`config.mk`:
```
export PLATFORM = asap7
export DESIGN_NAME = id_ex_pipe_flat
export DESIGN_NICKNAME = d
export VERILOG_FILES = /design/src/rtl/id_ex_pipe_if.sv /design/src/rtl/id_ex_pipe.sv /design/src/flat_wrapper.sv
export SDC_FILE = /design/constraint.sdc
export NUM_CORES = 1
export LEC_CHECK = 0
export ABC_AREA = 1
export BUFFER_PORTS_ARGS = -buffer_cell BUFx4_ASAP7_75t_R
export CAP_MARGIN = 20
export CELL_PAD_IN_SITES_DETAIL_PLACEMENT = 0
export CELL_PAD_IN_SITES_GLOBAL_PLACEMENT = 2
export CORE_MARGIN = 2
export CORE_UTILIZATION = 25
export CORNER = WC
export CTS_CLUSTER_DIAMETER = 30
export DETAILED_ROUTE_END_ITERATION = 8
export GPL_TIMING_DRIVEN = 0
export PLACE_DENSITY_LB_ADDON = 0.1
export SYNTH_ARGS = -nofsm -noshare
export SYNTH_HDL_FRONTEND = slang
export SYNTH_SLANG_ARGS = --single-unit
export TNS_END_PERCENT = 20
```
`constraint.sdc`:
```
# times in ps, capacitances in fF
create_clock -name clk -period 620 [get_ports clk]
set_input_delay 62 -clock clk [delete_from_list [all_inputs] [get_ports clk]]
set_output_delay 62 -clock clk [all_outputs]
set_load 3 [all_outputs]
```
`src/rtl/id_ex_pipe_if.sv`:
```
// Decode-to-EX bundle for the ID/EX pipeline register.
// The master side is the decode stage; the slave side is the pipeline register.
interface id_ex_pipe_if #(
  parameter int unsigned DATA_W = 32,
  parameter int unsigned CTRL_W = 9,
  parameter int unsigned ALU_W  = 6,
  parameter int unsigned REG_AW = 5
);
  logic              stall_in;
  logic              flush;
  logic              id_valid;
  logic [CTRL_W-1:0] ctrl_in;
  logic [ALU_W-1:0]  alu_in;
  logic [DATA_W-1:0] busA_in;
  logic [DATA_W-1:0] busB_in;
  logic [DATA_W-1:0] imm_in;
  logic [2:0]        dmem_in;
  logic [REG_AW-1:0] rs;
  logic [REG_AW-1:0] rt;
  logic [REG_AW-1:0] dst;
  logic              is_load;
  logic              ctl_xfer;
  logic              wb_we;
  logic [REG_AW-1:0] wb_reg;
  logic [DATA_W-1:0] wb_data;

  logic [CTRL_W-1:0] ctrl_q;
  logic [ALU_W-1:0]  alu_q;
  logic [DATA_W-1:0] busA_q;
  logic [DATA_W-1:0] busB_q;
  logic [DATA_W-1:0] imm_q;
  logic [2:0]        dmem_q;
  logic [REG_AW-1:0] dst_q;
  logic              load_q;
  logic              valid_q;
  logic              lock_if;
  logic [3:0]        bubble_cnt;

  modport master (
    output stall_in, flush, id_valid, ctrl_in, alu_in, busA_in, busB_in, imm_in,
           dmem_in, rs, rt, dst, is_load, ctl_xfer, wb_we, wb_reg, wb_data,
    input  ctrl_q, alu_q, busA_q, busB_q, imm_q, dmem_q, dst_q, load_q, valid_q,
           lock_if, bubble_cnt
  );

  modport slave (
    input  stall_in, flush, id_valid, ctrl_in, alu_in, busA_in, busB_in, imm_in,
           dmem_in, rs, rt, dst, is_load, ctl_xfer, wb_we, wb_reg, wb_data,
    output ctrl_q, alu_q, busA_q, busB_q, imm_q, dmem_q, dst_q, load_q, valid_q,
           lock_if, bubble_cnt
  );
endinterface

```
`src/rtl/id_ex_pipe.sv`:
```
// ID/EX pipeline register with writeback bypass, load-use bubble insertion
// and a programmable bubble train after a taken jump/branch.
module id_ex_pipe #(
  parameter int unsigned      DATA_W  = 32,
  parameter int unsigned      CTRL_W  = 9,
  parameter int unsigned      ALU_W   = 6,
  parameter int unsigned      REG_AW  = 5,
  parameter int unsigned      BUBBLES = 3,
  parameter logic [ALU_W-1:0] NOP_ALU = ALU_W'(6'h15)
) (
  input  logic        clk,
  input  logic        rst,
  id_ex_pipe_if.slave bus
);
  localparam int unsigned     CNT_W       = 4;
  localparam logic [CNT_W-1:0] BUBBLE_LOAD = CNT_W'(BUBBLES);

  logic [CTRL_W-1:0] ctrl_q, ctrl_d;
  logic [ALU_W-1:0]  alu_q, alu_d;
  logic [DATA_W-1:0] bus_a_q, bus_a_d;
  logic [DATA_W-1:0] bus_b_q, bus_b_d;
  logic [DATA_W-1:0] imm_q, imm_d;
  logic [2:0]        dmem_q, dmem_d;
  logic [REG_AW-1:0] dst_q, dst_d;
  logic              load_q, load_d;
  logic              valid_q, valid_d;
  logic [CNT_W-1:0]  cnt_q, cnt_d;

  logic [DATA_W-1:0] bus_a_c, bus_b_c;
  logic              hz_c;

  // Same-cycle writeback forwarded onto the raw register-file read data
  always_comb begin
    bus_a_c = bus.busA_in;
    bus_b_c = bus.busB_in;
    if (bus.wb_we && (bus.wb_reg != '0) && (bus.wb_reg == bus.rs)) bus_a_c = bus.wb_data;
    if (bus.wb_we && (bus.wb_reg != '0) && (bus.wb_reg == bus.rt)) bus_b_c = bus.wb_data;
  end

  assign hz_c = bus.id_valid && valid_q && load_q && (dst_q != '0) &&
                ((dst_q == bus.rs) || (dst_q == bus.rt));

  assign bus.lock_if = bus.stall_in || hz_c || (cnt_q != '0);

  // Next state: a bubble unless held by stall or a valid instruction issues
  always_comb begin
    ctrl_d  = '0;
    alu_d   = NOP_ALU;
    bus_a_d = '0;
    bus_b_d = '0;
    imm_d   = '0;
    dmem_d  = '0;
    dst_d   = '0;
    load_d  = 1'b0;
    valid_d = 1'b0;
    cnt_d   = cnt_q;
    if (bus.flush) begin
      cnt_d = '0;
    end else if (bus.stall_in) begin
      ctrl_d  = ctrl_q;
      alu_d   = alu_q;
      bus_a_d = bus_a_q;
      bus_b_d = bus_b_q;
      imm_d   = imm_q;
      dmem_d  = dmem_q;
      dst_d   = dst_q;
      load_d  = load_q;
      valid_d = valid_q;
    end else if (hz_c) begin
      cnt_d = cnt_q;
    end else if (cnt_q != '0) begin
      cnt_d = cnt_q - CNT_W'(1);
    end else if (bus.id_valid) begin
      ctrl_d  = bus.ctrl_in;
      alu_d   = bus.alu_in;
      bus_a_d = bus_a_c;
      bus_b_d = bus_b_c;
      imm_d   = bus.imm_in;
      dmem_d  = bus.dmem_in;
      dst_d   = bus.dst;
      load_d  = bus.is_load;
      valid_d = 1'b1;
      cnt_d   = bus.ctl_xfer ? BUBBLE_LOAD : '0;
    end
  end

  always_ff @(posedge clk) begin
    if (rst) begin
      ctrl_q  <= '0;
      alu_q   <= NOP_ALU;
      bus_a_q <= '0;
      bus_b_q <= '0;
      imm_q   <= '0;
      dmem_q  <= '0;
      dst_q   <= '0;
      load_q  <= 1'b0;
      valid_q <= 1'b0;
      cnt_q   <= '0;
    end else begin
      ctrl_q  <= ctrl_d;
      alu_q   <= alu_d;
      bus_a_q <= bus_a_d;
      bus_b_q <= bus_b_d;
      imm_q   <= imm_d;
      dmem_q  <= dmem_d;
      dst_q   <= dst_d;
      load_q  <= load_d;
      valid_q <= valid_d;
      cnt_q   <= cnt_d;
    end
  end

  assign bus.ctrl_q     = ctrl_q;
  assign bus.alu_q      = alu_q;
  assign bus.busA_q     = bus_a_q;
  assign bus.busB_q     = bus_b_q;
  assign bus.imm_q      = imm_q;
  assign bus.dmem_q     = dmem_q;
  assign bus.dst_q      = dst_q;
  assign bus.load_q     = load_q;
  assign bus.valid_q    = valid_q;
  assign bus.bubble_cnt = cnt_q;
endmodule

```
`src/flat_wrapper.sv`:
```
// flat-port wrapper written by rule: the top's interface ports become plain ports
module id_ex_pipe_flat 
#(
  parameter int unsigned      DATA_W  = 32,
  parameter int unsigned      CTRL_W  = 9,
  parameter int unsigned      ALU_W   = 6,
  parameter int unsigned      REG_AW  = 5,
  parameter int unsigned      BUBBLES = 3,
  parameter logic [ALU_W-1:0] NOP_ALU = ALU_W'(6'h15)
)
  (clk, rst, bus_stall_in, bus_flush, bus_id_valid, bus_ctrl_in, bus_alu_in, bus_busA_in, bus_busB_in, bus_imm_in, bus_dmem_in, bus_rs, bus_rt, bus_dst, bus_is_load, bus_ctl_xfer, bus_wb_we, bus_wb_reg, bus_wb_data, bus_ctrl_q, bus_alu_q, bus_busA_q, bus_busB_q, bus_imm_q, bus_dmem_q, bus_dst_q, bus_load_q, bus_valid_q, bus_lock_if, bus_bubble_cnt);
  id_ex_pipe_if #(.DATA_W(DATA_W), .CTRL_W(CTRL_W), .ALU_W(ALU_W), .REG_AW(REG_AW)) bus_i ();
  input  logic clk;
  input  logic rst;
  input wire logic [$bits(bus_i.stall_in)-1:0] bus_stall_in;
  input wire logic [$bits(bus_i.flush)-1:0] bus_flush;
  input wire logic [$bits(bus_i.id_valid)-1:0] bus_id_valid;
  input wire logic [$bits(bus_i.ctrl_in)-1:0] bus_ctrl_in;
  input wire logic [$bits(bus_i.alu_in)-1:0] bus_alu_in;
  input wire logic [$bits(bus_i.busA_in)-1:0] bus_busA_in;
  input wire logic [$bits(bus_i.busB_in)-1:0] bus_busB_in;
  input wire logic [$bits(bus_i.imm_in)-1:0] bus_imm_in;
  input wire logic [$bits(bus_i.dmem_in)-1:0] bus_dmem_in;
  input wire logic [$bits(bus_i.rs)-1:0] bus_rs;
  input wire logic [$bits(bus_i.rt)-1:0] bus_rt;
  input wire logic [$bits(bus_i.dst)-1:0] bus_dst;
  input wire logic [$bits(bus_i.is_load)-1:0] bus_is_load;
  input wire logic [$bits(bus_i.ctl_xfer)-1:0] bus_ctl_xfer;
  input wire logic [$bits(bus_i.wb_we)-1:0] bus_wb_we;
  input wire logic [$bits(bus_i.wb_reg)-1:0] bus_wb_reg;
  input wire logic [$bits(bus_i.wb_data)-1:0] bus_wb_data;
  output wire logic [$bits(bus_i.ctrl_q)-1:0] bus_ctrl_q;
  output wire logic [$bits(bus_i.alu_q)-1:0] bus_alu_q;
  output wire logic [$bits(bus_i.busA_q)-1:0] bus_busA_q;
  output wire logic [$bits(bus_i.busB_q)-1:0] bus_busB_q;
  output wire logic [$bits(bus_i.imm_q)-1:0] bus_imm_q;
  output wire logic [$bits(bus_i.dmem_q)-1:0] bus_dmem_q;
  output wire logic [$bits(bus_i.dst_q)-1:0] bus_dst_q;
  output wire logic [$bits(bus_i.load_q)-1:0] bus_load_q;
  output wire logic [$bits(bus_i.valid_q)-1:0] bus_valid_q;
  output wire logic [$bits(bus_i.lock_if)-1:0] bus_lock_if;
  output wire logic [$bits(bus_i.bubble_cnt)-1:0] bus_bubble_cnt;
  assign bus_i.stall_in = bus_stall_in;
  assign bus_i.flush = bus_flush;
  assign bus_i.id_valid = bus_id_valid;
  assign bus_i.ctrl_in = bus_ctrl_in;
  assign bus_i.alu_in = bus_alu_in;
  assign bus_i.busA_in = bus_busA_in;
  assign bus_i.busB_in = bus_busB_in;
  assign bus_i.imm_in = bus_imm_in;
  assign bus_i.dmem_in = bus_dmem_in;
  assign bus_i.rs = bus_rs;
  assign bus_i.rt = bus_rt;
  assign bus_i.dst = bus_dst;
  assign bus_i.is_load = bus_is_load;
  assign bus_i.ctl_xfer = bus_ctl_xfer;
  assign bus_i.wb_we = bus_wb_we;
  assign bus_i.wb_reg = bus_wb_reg;
  assign bus_i.wb_data = bus_wb_data;
  assign bus_ctrl_q = bus_i.ctrl_q;
  assign bus_alu_q = bus_i.alu_q;
  assign bus_busA_q = bus_i.busA_q;
  assign bus_busB_q = bus_i.busB_q;
  assign bus_imm_q = bus_i.imm_q;
  assign bus_dmem_q = bus_i.dmem_q;
  assign bus_dst_q = bus_i.dst_q;
  assign bus_load_q = bus_i.load_q;
  assign bus_valid_q = bus_i.valid_q;
  assign bus_lock_if = bus_i.lock_if;
  assign bus_bubble_cnt = bus_i.bubble_cnt;
  id_ex_pipe #(.DATA_W(DATA_W), .CTRL_W(CTRL_W), .ALU_W(ALU_W), .REG_AW(REG_AW), .BUBBLES(BUBBLES), .NOP_ALU(NOP_ALU)) u_core (.clk(clk), .rst(rst), .bus(bus_i));
endmodule
```
==> reports/qor.yml, run 1 <==
via_per_inst: 5.57
yosysTopAreaCell: "DFFHQNx1"
drive_gt1_share_pct: 41.4
grt_overflow: 0
async_flop_share_pct: 0
gp_congestion: 0.546
place_area_um2: 142
synth-seq-cells: 125
diodes: 0
max_freq_mhz: 1820
worst_slew_pin_slew_ps: 176
hp-class: "in2reg"
status: "finished clean"
hold_end: "u_core.bus.busB_q[12]"
r2r-end: "u_core.bus.ctrl_q[4]"
ys_top_cells_by_area: "DFFHQNx1, NAND2x1, AOI21x1"
die_w_um: 24.7
drc: 0
maxCapViolCount: 0
grt_setup_unrepaired: "false"
syn_nets: 1114
yosys.area.top_type_share_pct: 33.9
antenna_left: 0
period_minus_slack_ps: 550
clk_path_buf_depth: 2
worst_clock_skew_ps: 7.62
relSlewSlack_pct: 44.8
core_area_um2: 424
synthFlopType: "DFFHQNx1"
grt_max_degree: 17
irDropWorstVdd_mv: 1.59
arrival_ps: 488
synth_most_common_cell: "NAND2x1"
hold_depth: 5
dr.pass1.iters: 3
io_pins: 300
final_cell_area_um2: 163
finish.utilization_pct: 38.5
synth.avg_cell_area_um2: 0.114
critPathMaxFanout: 6
r2r-start: "u_core.bus.dst_q[0]"
synthToLayoutAreaGrowth_pct: 52.0
clk_pin_slew_ps: 23
cts_setup_buffers: 0
clock_sinks: 125
worst_setup_path_start_kind: "flop"
min_from: "bus_wb_data[12]"
grt_pass1_wl_mm: 5.37
drv_slew: 0
wirelength_mm: 3.62
clock_latency_ps: 132
p_per_area_nw_per_um2: 3440
cp-end-kind: "output port"
root_buffer: "BUFx4"
path_class: "reg2out"
dieArea_um2: 612
min_period_over_period_pct: 88.7
fp.dieH_um: 24.7
io_buffers: 298
rows: 76
n_fill_cell: 2438
htree_levels: 4
synth-seq-area-share_pct: 33.9
synth_warnings: 1
dp_hpwl_mm: 2.94
yosys.cell_types.count: 21
power.leakage_nw: 2190
avgRoutedWirePerCell_um: 2.24
crit_required_ps: 558
via_count: 9002
grt_pass1_vias: 9128
syn_inst: 940
reg2reg_slack_ps: 127
finalSetupViolCount: 0
initial_core_util_pct: 25.3
final_hold_viol_count: 0
drt_iter0_markers: 65
cts_made_buffers: 17
reg2reg_depth: 8
tns_ps: 0
tritoncts: "done"
syn_area_um2: 107
ys_top_cells_by_count: "NAND2x1, INVx1, DFFHQNx1, AOI21x1, OAI21x1"
fin_nets: 1626
grt_use_total_pct: 7.30
==> flip-flops by register name, indices dropped and copies added, names as in the netlist <==
name and cells:
u_core.bus.busA_q 32, u_core.bus.busB_q 32, u_core.bus.imm_q 32, u_core.bus.ctrl_q 9
u_core.bus.alu_q 6, u_core.bus.dst_q 5, u_core.bus.bubble_cnt 4, u_core.bus.dmem_q 3
u_core.bus.load_q 1, u_core.bus.valid_q 1
==> cell families (layout without fill, tap and decap cells) <==
| kind of cell | after synthesis | count (layout) | synth area share, % |
|---|---|---|---|
| buf+inv | 246 | 771 | 11.6 |
| compound gates | 201 | 201 | 21.7 |
| simple gates | 342 | 342 | 28.8 |
| flops | 125 | 125 | 33.9 |
| xor+xnor | 26 | 26 | 3.88 |
==> worst max-delay path, cell delays in order (launching register included) <==
cell and delay (ps):
DFFHQNx1 116, XNOR2x2 57, NOR2x1 20, NAND3x1 27, AOI21x1 38, OR3x1 51, BUFx4 46
==> layer usage <==
metal | global-route usage, % | vias up | wire (µm)
M7 | 0 | - | 0
M6 | 0 | 0 | 0
M5 | 3.69 | 0 | 266
M4 | 4.40 | 185 | 338
M3 | 13.0 | 399 | 1540
M2 | 15.0 | 4588 | 1470
M1 | - | 3830 | -
==> where the power goes <==
group          switching (mW)  total [mW]  leakage (nW)  internal (mW)
Sequential            0.00133       0.195           322          0.194
Combinational          0.0534       0.111          1740         0.0562
Clock                  0.0888       0.256           137          0.167
==> cell usage in the layout (no fill, tap or decap) <==
cell type	count
NAND2x1	304
BUFx4	299
BUFx2	242
INVx1	195
DFFHQNx1	125
AOI21x1	121
OAI21x1	73
NOR2x1	17
BUFx10	17
XOR2x2	15
XNOR2x2	11
NAND3x1	11
BUFx24	5
AO21x1	4
AND3x1	3
OR3x1	3
BUFx3	3
BUFx6f	3
OA21x2	2
INVx5	2
INVx3	2
AND2x2	1
OR2x2	1
NOR3x2	1
NOR3x1	1
AOI211x1	1
BUFx4f	1
INVx6	1
CKINVDCx5p33	1
==> repair_timing <==
item                                   4_1_cts  5_1_grt
hold buffers                               172       23
gates resized for setup                      0        0
endpoints found under the hold margin      119       28
==> final cells by class <==
type	instances	area, µm²	area share [%]
Multi-Input combinational cell	569	58.5	35.8
Timing Repair Buffer	493	44.6	27.3
Sequential cell	125	36.5	22.3
Inverter	195	8.53	5.22
Clock buffer	26	6.02	3.69
Tap cell	152	4.43	2.71
Buffer	51	3.98	2.44
Clock inverter	6	0.787	0.482
==> worst max-delay path by stage <==
stage | slack [ps] | end | cells after the start | start
after floorplan | 199 | u_core.bus.busA_q[25] | 9 | u_core.bus.bubble_cnt[0]
after global placement | 117 | u_core.bus.ctrl_q[4] | 8 | u_core.bus.bubble_cnt[0]
after detailed placement | 114 | u_core.bus.ctrl_q[4] | 8 | u_core.bus.dst_q[0]
after CTS | 54 | bus_lock_if | 6 | u_core.bus.dst_q[0]
after global routing | 36 | bus_lock_if | 6 | u_core.bus.dst_q[0]
final | 70 | bus_lock_if | 6 | u_core.bus.dst_q[0]
==> stage by stage <==
step	hold WS, ps	worst slack (ps)	std cells	power [mW]
after CTS	0.254	53.7	1594	0.569
after global placement	95.5	117	1390	0.298
final	12.7	69.8	1617	0.563
after floorplan	74.0	199	940	0.256
after global routing	0.0345	36.1	1617	0.584
after detailed placement	96.4	114	1390	0.298
Note: power is estimated with default switching activity, not from simulation.
==> run 2: changes to the inputs <==
--- a/config.mk
+++ b/config.mk
@@ -10,7 +10,7 @@
 export CAP_MARGIN = 20
 export CELL_PAD_IN_SITES_DETAIL_PLACEMENT = 0
 export CELL_PAD_IN_SITES_GLOBAL_PLACEMENT = 2
-export CORE_MARGIN = 2
+export CORE_MARGIN = 1
 export CORE_UTILIZATION = 25
 export CORNER = WC
 export CTS_CLUSTER_DIAMETER = 30
==> reports/qor.yml, run 2 (same netlist as run 1, synthesis figures left out) <==
drt_iter0_markers: 125
drc: 0
finish.utilization_pct: 37.5
drv_slew: 0
clk_pin_slew_ps: 23
htree_levels: 4
fp.dieH_um: 22.7
grt_max_degree: 17
period_minus_slack_ps: 546
grt_pass1_vias: 8608
max_freq_mhz: 1830
via_count: 8744
mostFrequentLayoutCells: "NAND2x1, BUFx4, INVx1"
cp-end-kind: "output port"
drive_gt1_share_pct: 39.3
wirelength_mm: 3.33
final_cell_area_um2: 159
path_class: "reg2out"
die_w_um: 22.7
grt_use_total_pct: 7.93
grt_overflow: 0
grt_setup_unrepaired: "false"
initial_core_util_pct: 25.3
p_per_area_nw_per_um2: 3410
final_hold_viol_count: 0
clk_path_buf_depth: 2
cts.repair.resized: 0
instances_no_fill: 1566
maxCapViolCount: 0
irDropWorstVdd_mv: 1.25
dp_hpwl_mm: 2.63
hold_depth: 5
crit_required_ps: 558
place_area_um2: 142
mostFrequentLayoutCell: "NAND2x1"
arrival_ps: 484
rows: 76
gp_congestion: 0.542
cts_made_buffers: 17
avgRoutedWirePerCell_um: 2.13
place_inst: 1390
dieArea_um2: 517
reg2reg_depth: 9
antenna_left: 0
cts_setup_buffers: 0
status: "finished clean"
io_buffers: 298
clock_latency_ps: 129
power.leakage_nw: 2140
io_pins: 300
relSlewSlack_pct: 46.2
via_per_inst: 5.58
tritoncts: "done"
min_period_over_period_pct: 88.0
clock_sinks: 125
tns_ps: 0
grt_pass1_wl_mm: 4.85
core_area_um2: 424
fin_nets: 1576
worst_clock_skew_ps: 8.14
worst_setup_path_start_kind: "flop"
finalSetupViolCount: 0
diodes: 0
dr.pass1.iters: 4
worst_slew_pin_slew_ps: 172
hp-class: "in2reg"
critPathMaxFanout: 6
synthToLayoutAreaGrowth_pct: 48.2
root_buffer: "BUFx4"
-- run 2: final cells by class --
cell class / instances / area, µm²
fill: 2413 / 265
clock buffer: 24 / 5.50
sequential: 125 / 36.5
buffer: 51 / 3.98
clock inverter: 7 / 0.875
inverter: 195 / 8.53
timing repair buffer: 443 / 41.0
multi-input combinational: 569 / 58.5
tap: 152 / 4.43
-- run 2: timing repair --
| item | CTS | global route |
|---|---|---|
| hold buffers | 78 | 67 |
| setup endpoints to repair | 0 | 0 |
| hold endpoints to repair | 57 | 67 |
-- run 2: routing by layer --
layer	vias to the layer above	wire length, µm	part of all wire [%]	GRT usage (%)
M1	3728	-	-	-
M2	4444	1360	41	16.8
M3	401	1470	44	14.6
M4	171	315	9.5	4.49
M5	0	187	5.6	3.29
M6	0	0	0	0
M7	-	0	0	0
-- run 2: critical path: stages (launching register included) --
cell and delay [ps]:
DFFHQNx1 117, XNOR2x2 57, NOR2x1 20, NAND3x1 26, AOI21x1 37, OR3x1 51
BUFx4 46
-- run 2: through the flow --
step                      worst slack (ps)  hold WS (ps)  total power [mW]
after detailed placement               121          96.7             0.298
after global routing                  46.9        0.0198             0.563
after CTS                             63.7         0.147             0.545
after floorplan                        199          74.0             0.256
after global placement                 117          95.6             0.298
final                                 74.4          9.18             0.544
-- run 2: report_power, final --
group          internal [mW]  leakage [nW]  switching (mW)  total (mW)
Sequential             0.194           322         0.00133       0.195
Combinational         0.0530          1690          0.0522       0.107
Clock                  0.153           127          0.0881       0.241
-- run 2: worst paths after layout --
path	startpoint	end	slack, ps
worst max register to register	u_core.bus.dst_q[0]	u_core.bus.busA_q[26]	125
worst min register to register	u_core.bus.busB_q[30]	u_core.bus.busB_q[30]	98
worst max-delay path	u_core.bus.dst_q[0]	bus_lock_if	74
worst min-delay path	bus_busB_in[14]	u_core.bus.busB_q[14]	9
==> run 3: changes to the inputs <==
--- a/config.mk
+++ b/config.mk
@@ -8,15 +8,13 @@
 export ABC_AREA = 1
 export BUFFER_PORTS_ARGS = -buffer_cell BUFx4_ASAP7_75t_R
 export CAP_MARGIN = 20
-export CELL_PAD_IN_SITES_DETAIL_PLACEMENT = 0
-export CELL_PAD_IN_SITES_GLOBAL_PLACEMENT = 2
 export CORE_MARGIN = 1
 export CORE_UTILIZATION = 25
 export CORNER = WC
 export CTS_CLUSTER_DIAMETER = 30
 export DETAILED_ROUTE_END_ITERATION = 8
 export GPL_TIMING_DRIVEN = 0
-export PLACE_DENSITY_LB_ADDON = 0.1
+export SETUP_SLACK_MARGIN = 15.0
 export SYNTH_ARGS = -nofsm -noshare
 export SYNTH_HDL_FRONTEND = slang
 export SYNTH_SLANG_ARGS = --single-unit
==> reports/qor.yml, run 3 (same netlist as run 1, synthesis figures left out) <==
fp.dieH_um: 22.7
via_count: 8774
r2r-start: "u_core.bus.dst_q[0]"
grt_setup_unrepaired: "false"
grt_max_degree: 17
clk_path_buf_depth: 2
drv_slew: 0
dp_hpwl_mm: 2.53
critPathMaxFanout: 6
diodes: 0
antenna_left: 0
period_minus_slack_ps: 549
maxCapViolCount: 0
die_w_um: 22.7
final_hold_viol_count: 0
place_inst: 1390
relSlewSlack_pct: 44.3
final_cell_area_um2: 157
clock_sinks: 125
tritoncts: "done"
reg2reg_depth: 9
multi_input_area_um2: 58.5
rows: 76
worst_slack_ps: 70.7
worst_slew_pin_slew_ps: 178
drive_gt1_share_pct: 38.5
regArea_um2: 36.5
m2Wirelength_mm: 1.25
arrival_ps: 487
hp-class: "in2reg"
m4WireLength_um: 330
mostFrequentLayoutCell: "NAND2x1"
dr.pass1.iters: 4
p_clk_share_pct: 41.2
crit_start: "u_core.bus.dst_q[0]"
netSwitchingPower_uw: 139
status: "finished clean"
dp_slack_ps: 122
io_pins: 300
htree_levels: 4
clock_latency_ps: 129
power.leakage_nw: 2100
p_per_area_nw_per_um2: 3260
drt_iter0_markers: 94
grt_pass1_vias: 8722
drc: 0
cts_made_buffers: 17
routed-wl-m3_mm: 1.38
seq_power_share_pct: 38.2
cts-hold-fix-buffers: 81
wirelength_mm: 3.19
cp-end-kind: "output port"
grt_pass1_wl_mm: 4.68
worst_clock_skew_ps: 7.51
internal-power_uw: 370
place_area_um2: 142
swShare_pct: 27.2
cp-endpoint: "bus_lock_if"
clk_pin_slew_ps: 23
avgRoutedWirePerCell_um: 2.06
worst_setup_path_start_kind: "flop"
gp_congestion: 0.557
path_class: "reg2out"
root_buffer: "BUFx4"
r2r-end: "u_core.bus.busA_q[29]"
instances_no_fill: 1547
irDropWorstVdd_mv: 1.92
min_period_over_period_pct: 88.6
n_fill_cell: 2117
dieArea_um2: 517
via_per_inst: 5.67
max_freq_mhz: 1820
mostFrequentLayoutCells: "NAND2x1, BUFx4, INVx1"
pwr-share-comb_pct: 20.6
io_buffers: 298
crit_required_ps: 558
grt_overflow: 0
reg2reg_slack_ps: 120
tns_ps: 0
initial_core_util_pct: 25.3
cts_setup_buffers: 0
cts.repair.resized: 0
grt_use_total_pct: 7.49
fin_nets: 1556
synthToLayoutAreaGrowth_pct: 45.9
core_area_um2: 424
finalSetupViolCount: 0
-- run 3: cell count changes in the layout (fill, tap and decap cells not counted) --
cell and change:
BUFx2 -20, INVx3 +5, BUFx24 -2, BUFx10 -1, CKINVDCx5p33 -1, INVx5 -1
INVx6 +1
-- run 3: power by group through the flow --
stage	Sequential, mW	Combinational, mW	Clock, mW
global placement	0.202	0.0955	0
detailed placement	0.202	0.0956	0
finish	0.195	0.105	0.211
CTS	0.195	0.103	0.216
floorplan	0.202	0.0539	0
global route	0.195	0.111	0.222
-- run 3: cell type report --
type / instances / share of cell area (%)
sequential: 125 / 23.2
buffer: 51 / 2.54
multi-input combinational: 569 / 37.3
timing repair buffer: 423 / 25.2
clock inverter: 11 / 0.595
inverter: 195 / 5.44
clock buffer: 21 / 2.82
tap: 152 / 2.83
-- run 3: metal layers --
metal	GRT usage (%)	part of all wire, %
M7	0	0
M3	13.7	43
M4	3.65	10
M6	0	0
M5	3.55	7.1
M2	16.1	39
-- run 3: through the flow --
step	util (%)	power (mW)	hold slack [ps]
2_1_floorplan	-	0.256	74.0
3_3_place_gp	33.5	0.297	95.7
3_5_place_dp	33.5	0.297	96.6
4_1_cts	36.2	0.514	0.0537
5_1_grt	36.9	0.529	0.0196
6_report	36.9	0.511	7.76
-- run 3: worst min-delay path by stage --
stage                                   from                  endpoint  cells past startpoint
floorplan                      bus_alu_in[0]       u_core.bus.alu_q[0]                      2
global placement    u_core.bus.bubble_cnt[3]  u_core.bus.bubble_cnt[3]                      1
detailed placement  u_core.bus.bubble_cnt[3]  u_core.bus.bubble_cnt[3]                      1
CTS                          bus_busA_in[15]     u_core.bus.busA_q[15]                      5
global route                 bus_busB_in[19]     u_core.bus.busB_q[19]                      5
finish                       bus_busB_in[19]     u_core.bus.busB_q[19]                      5
-- run 3: worst max-delay path: stages (launching register included) --
cell,delay [ps]
DFFHQNx1,116
XNOR2x2,57
NOR2x1,19
NAND3x1,26
AOI21x1,39
OR3x1,52
BUFx4,46
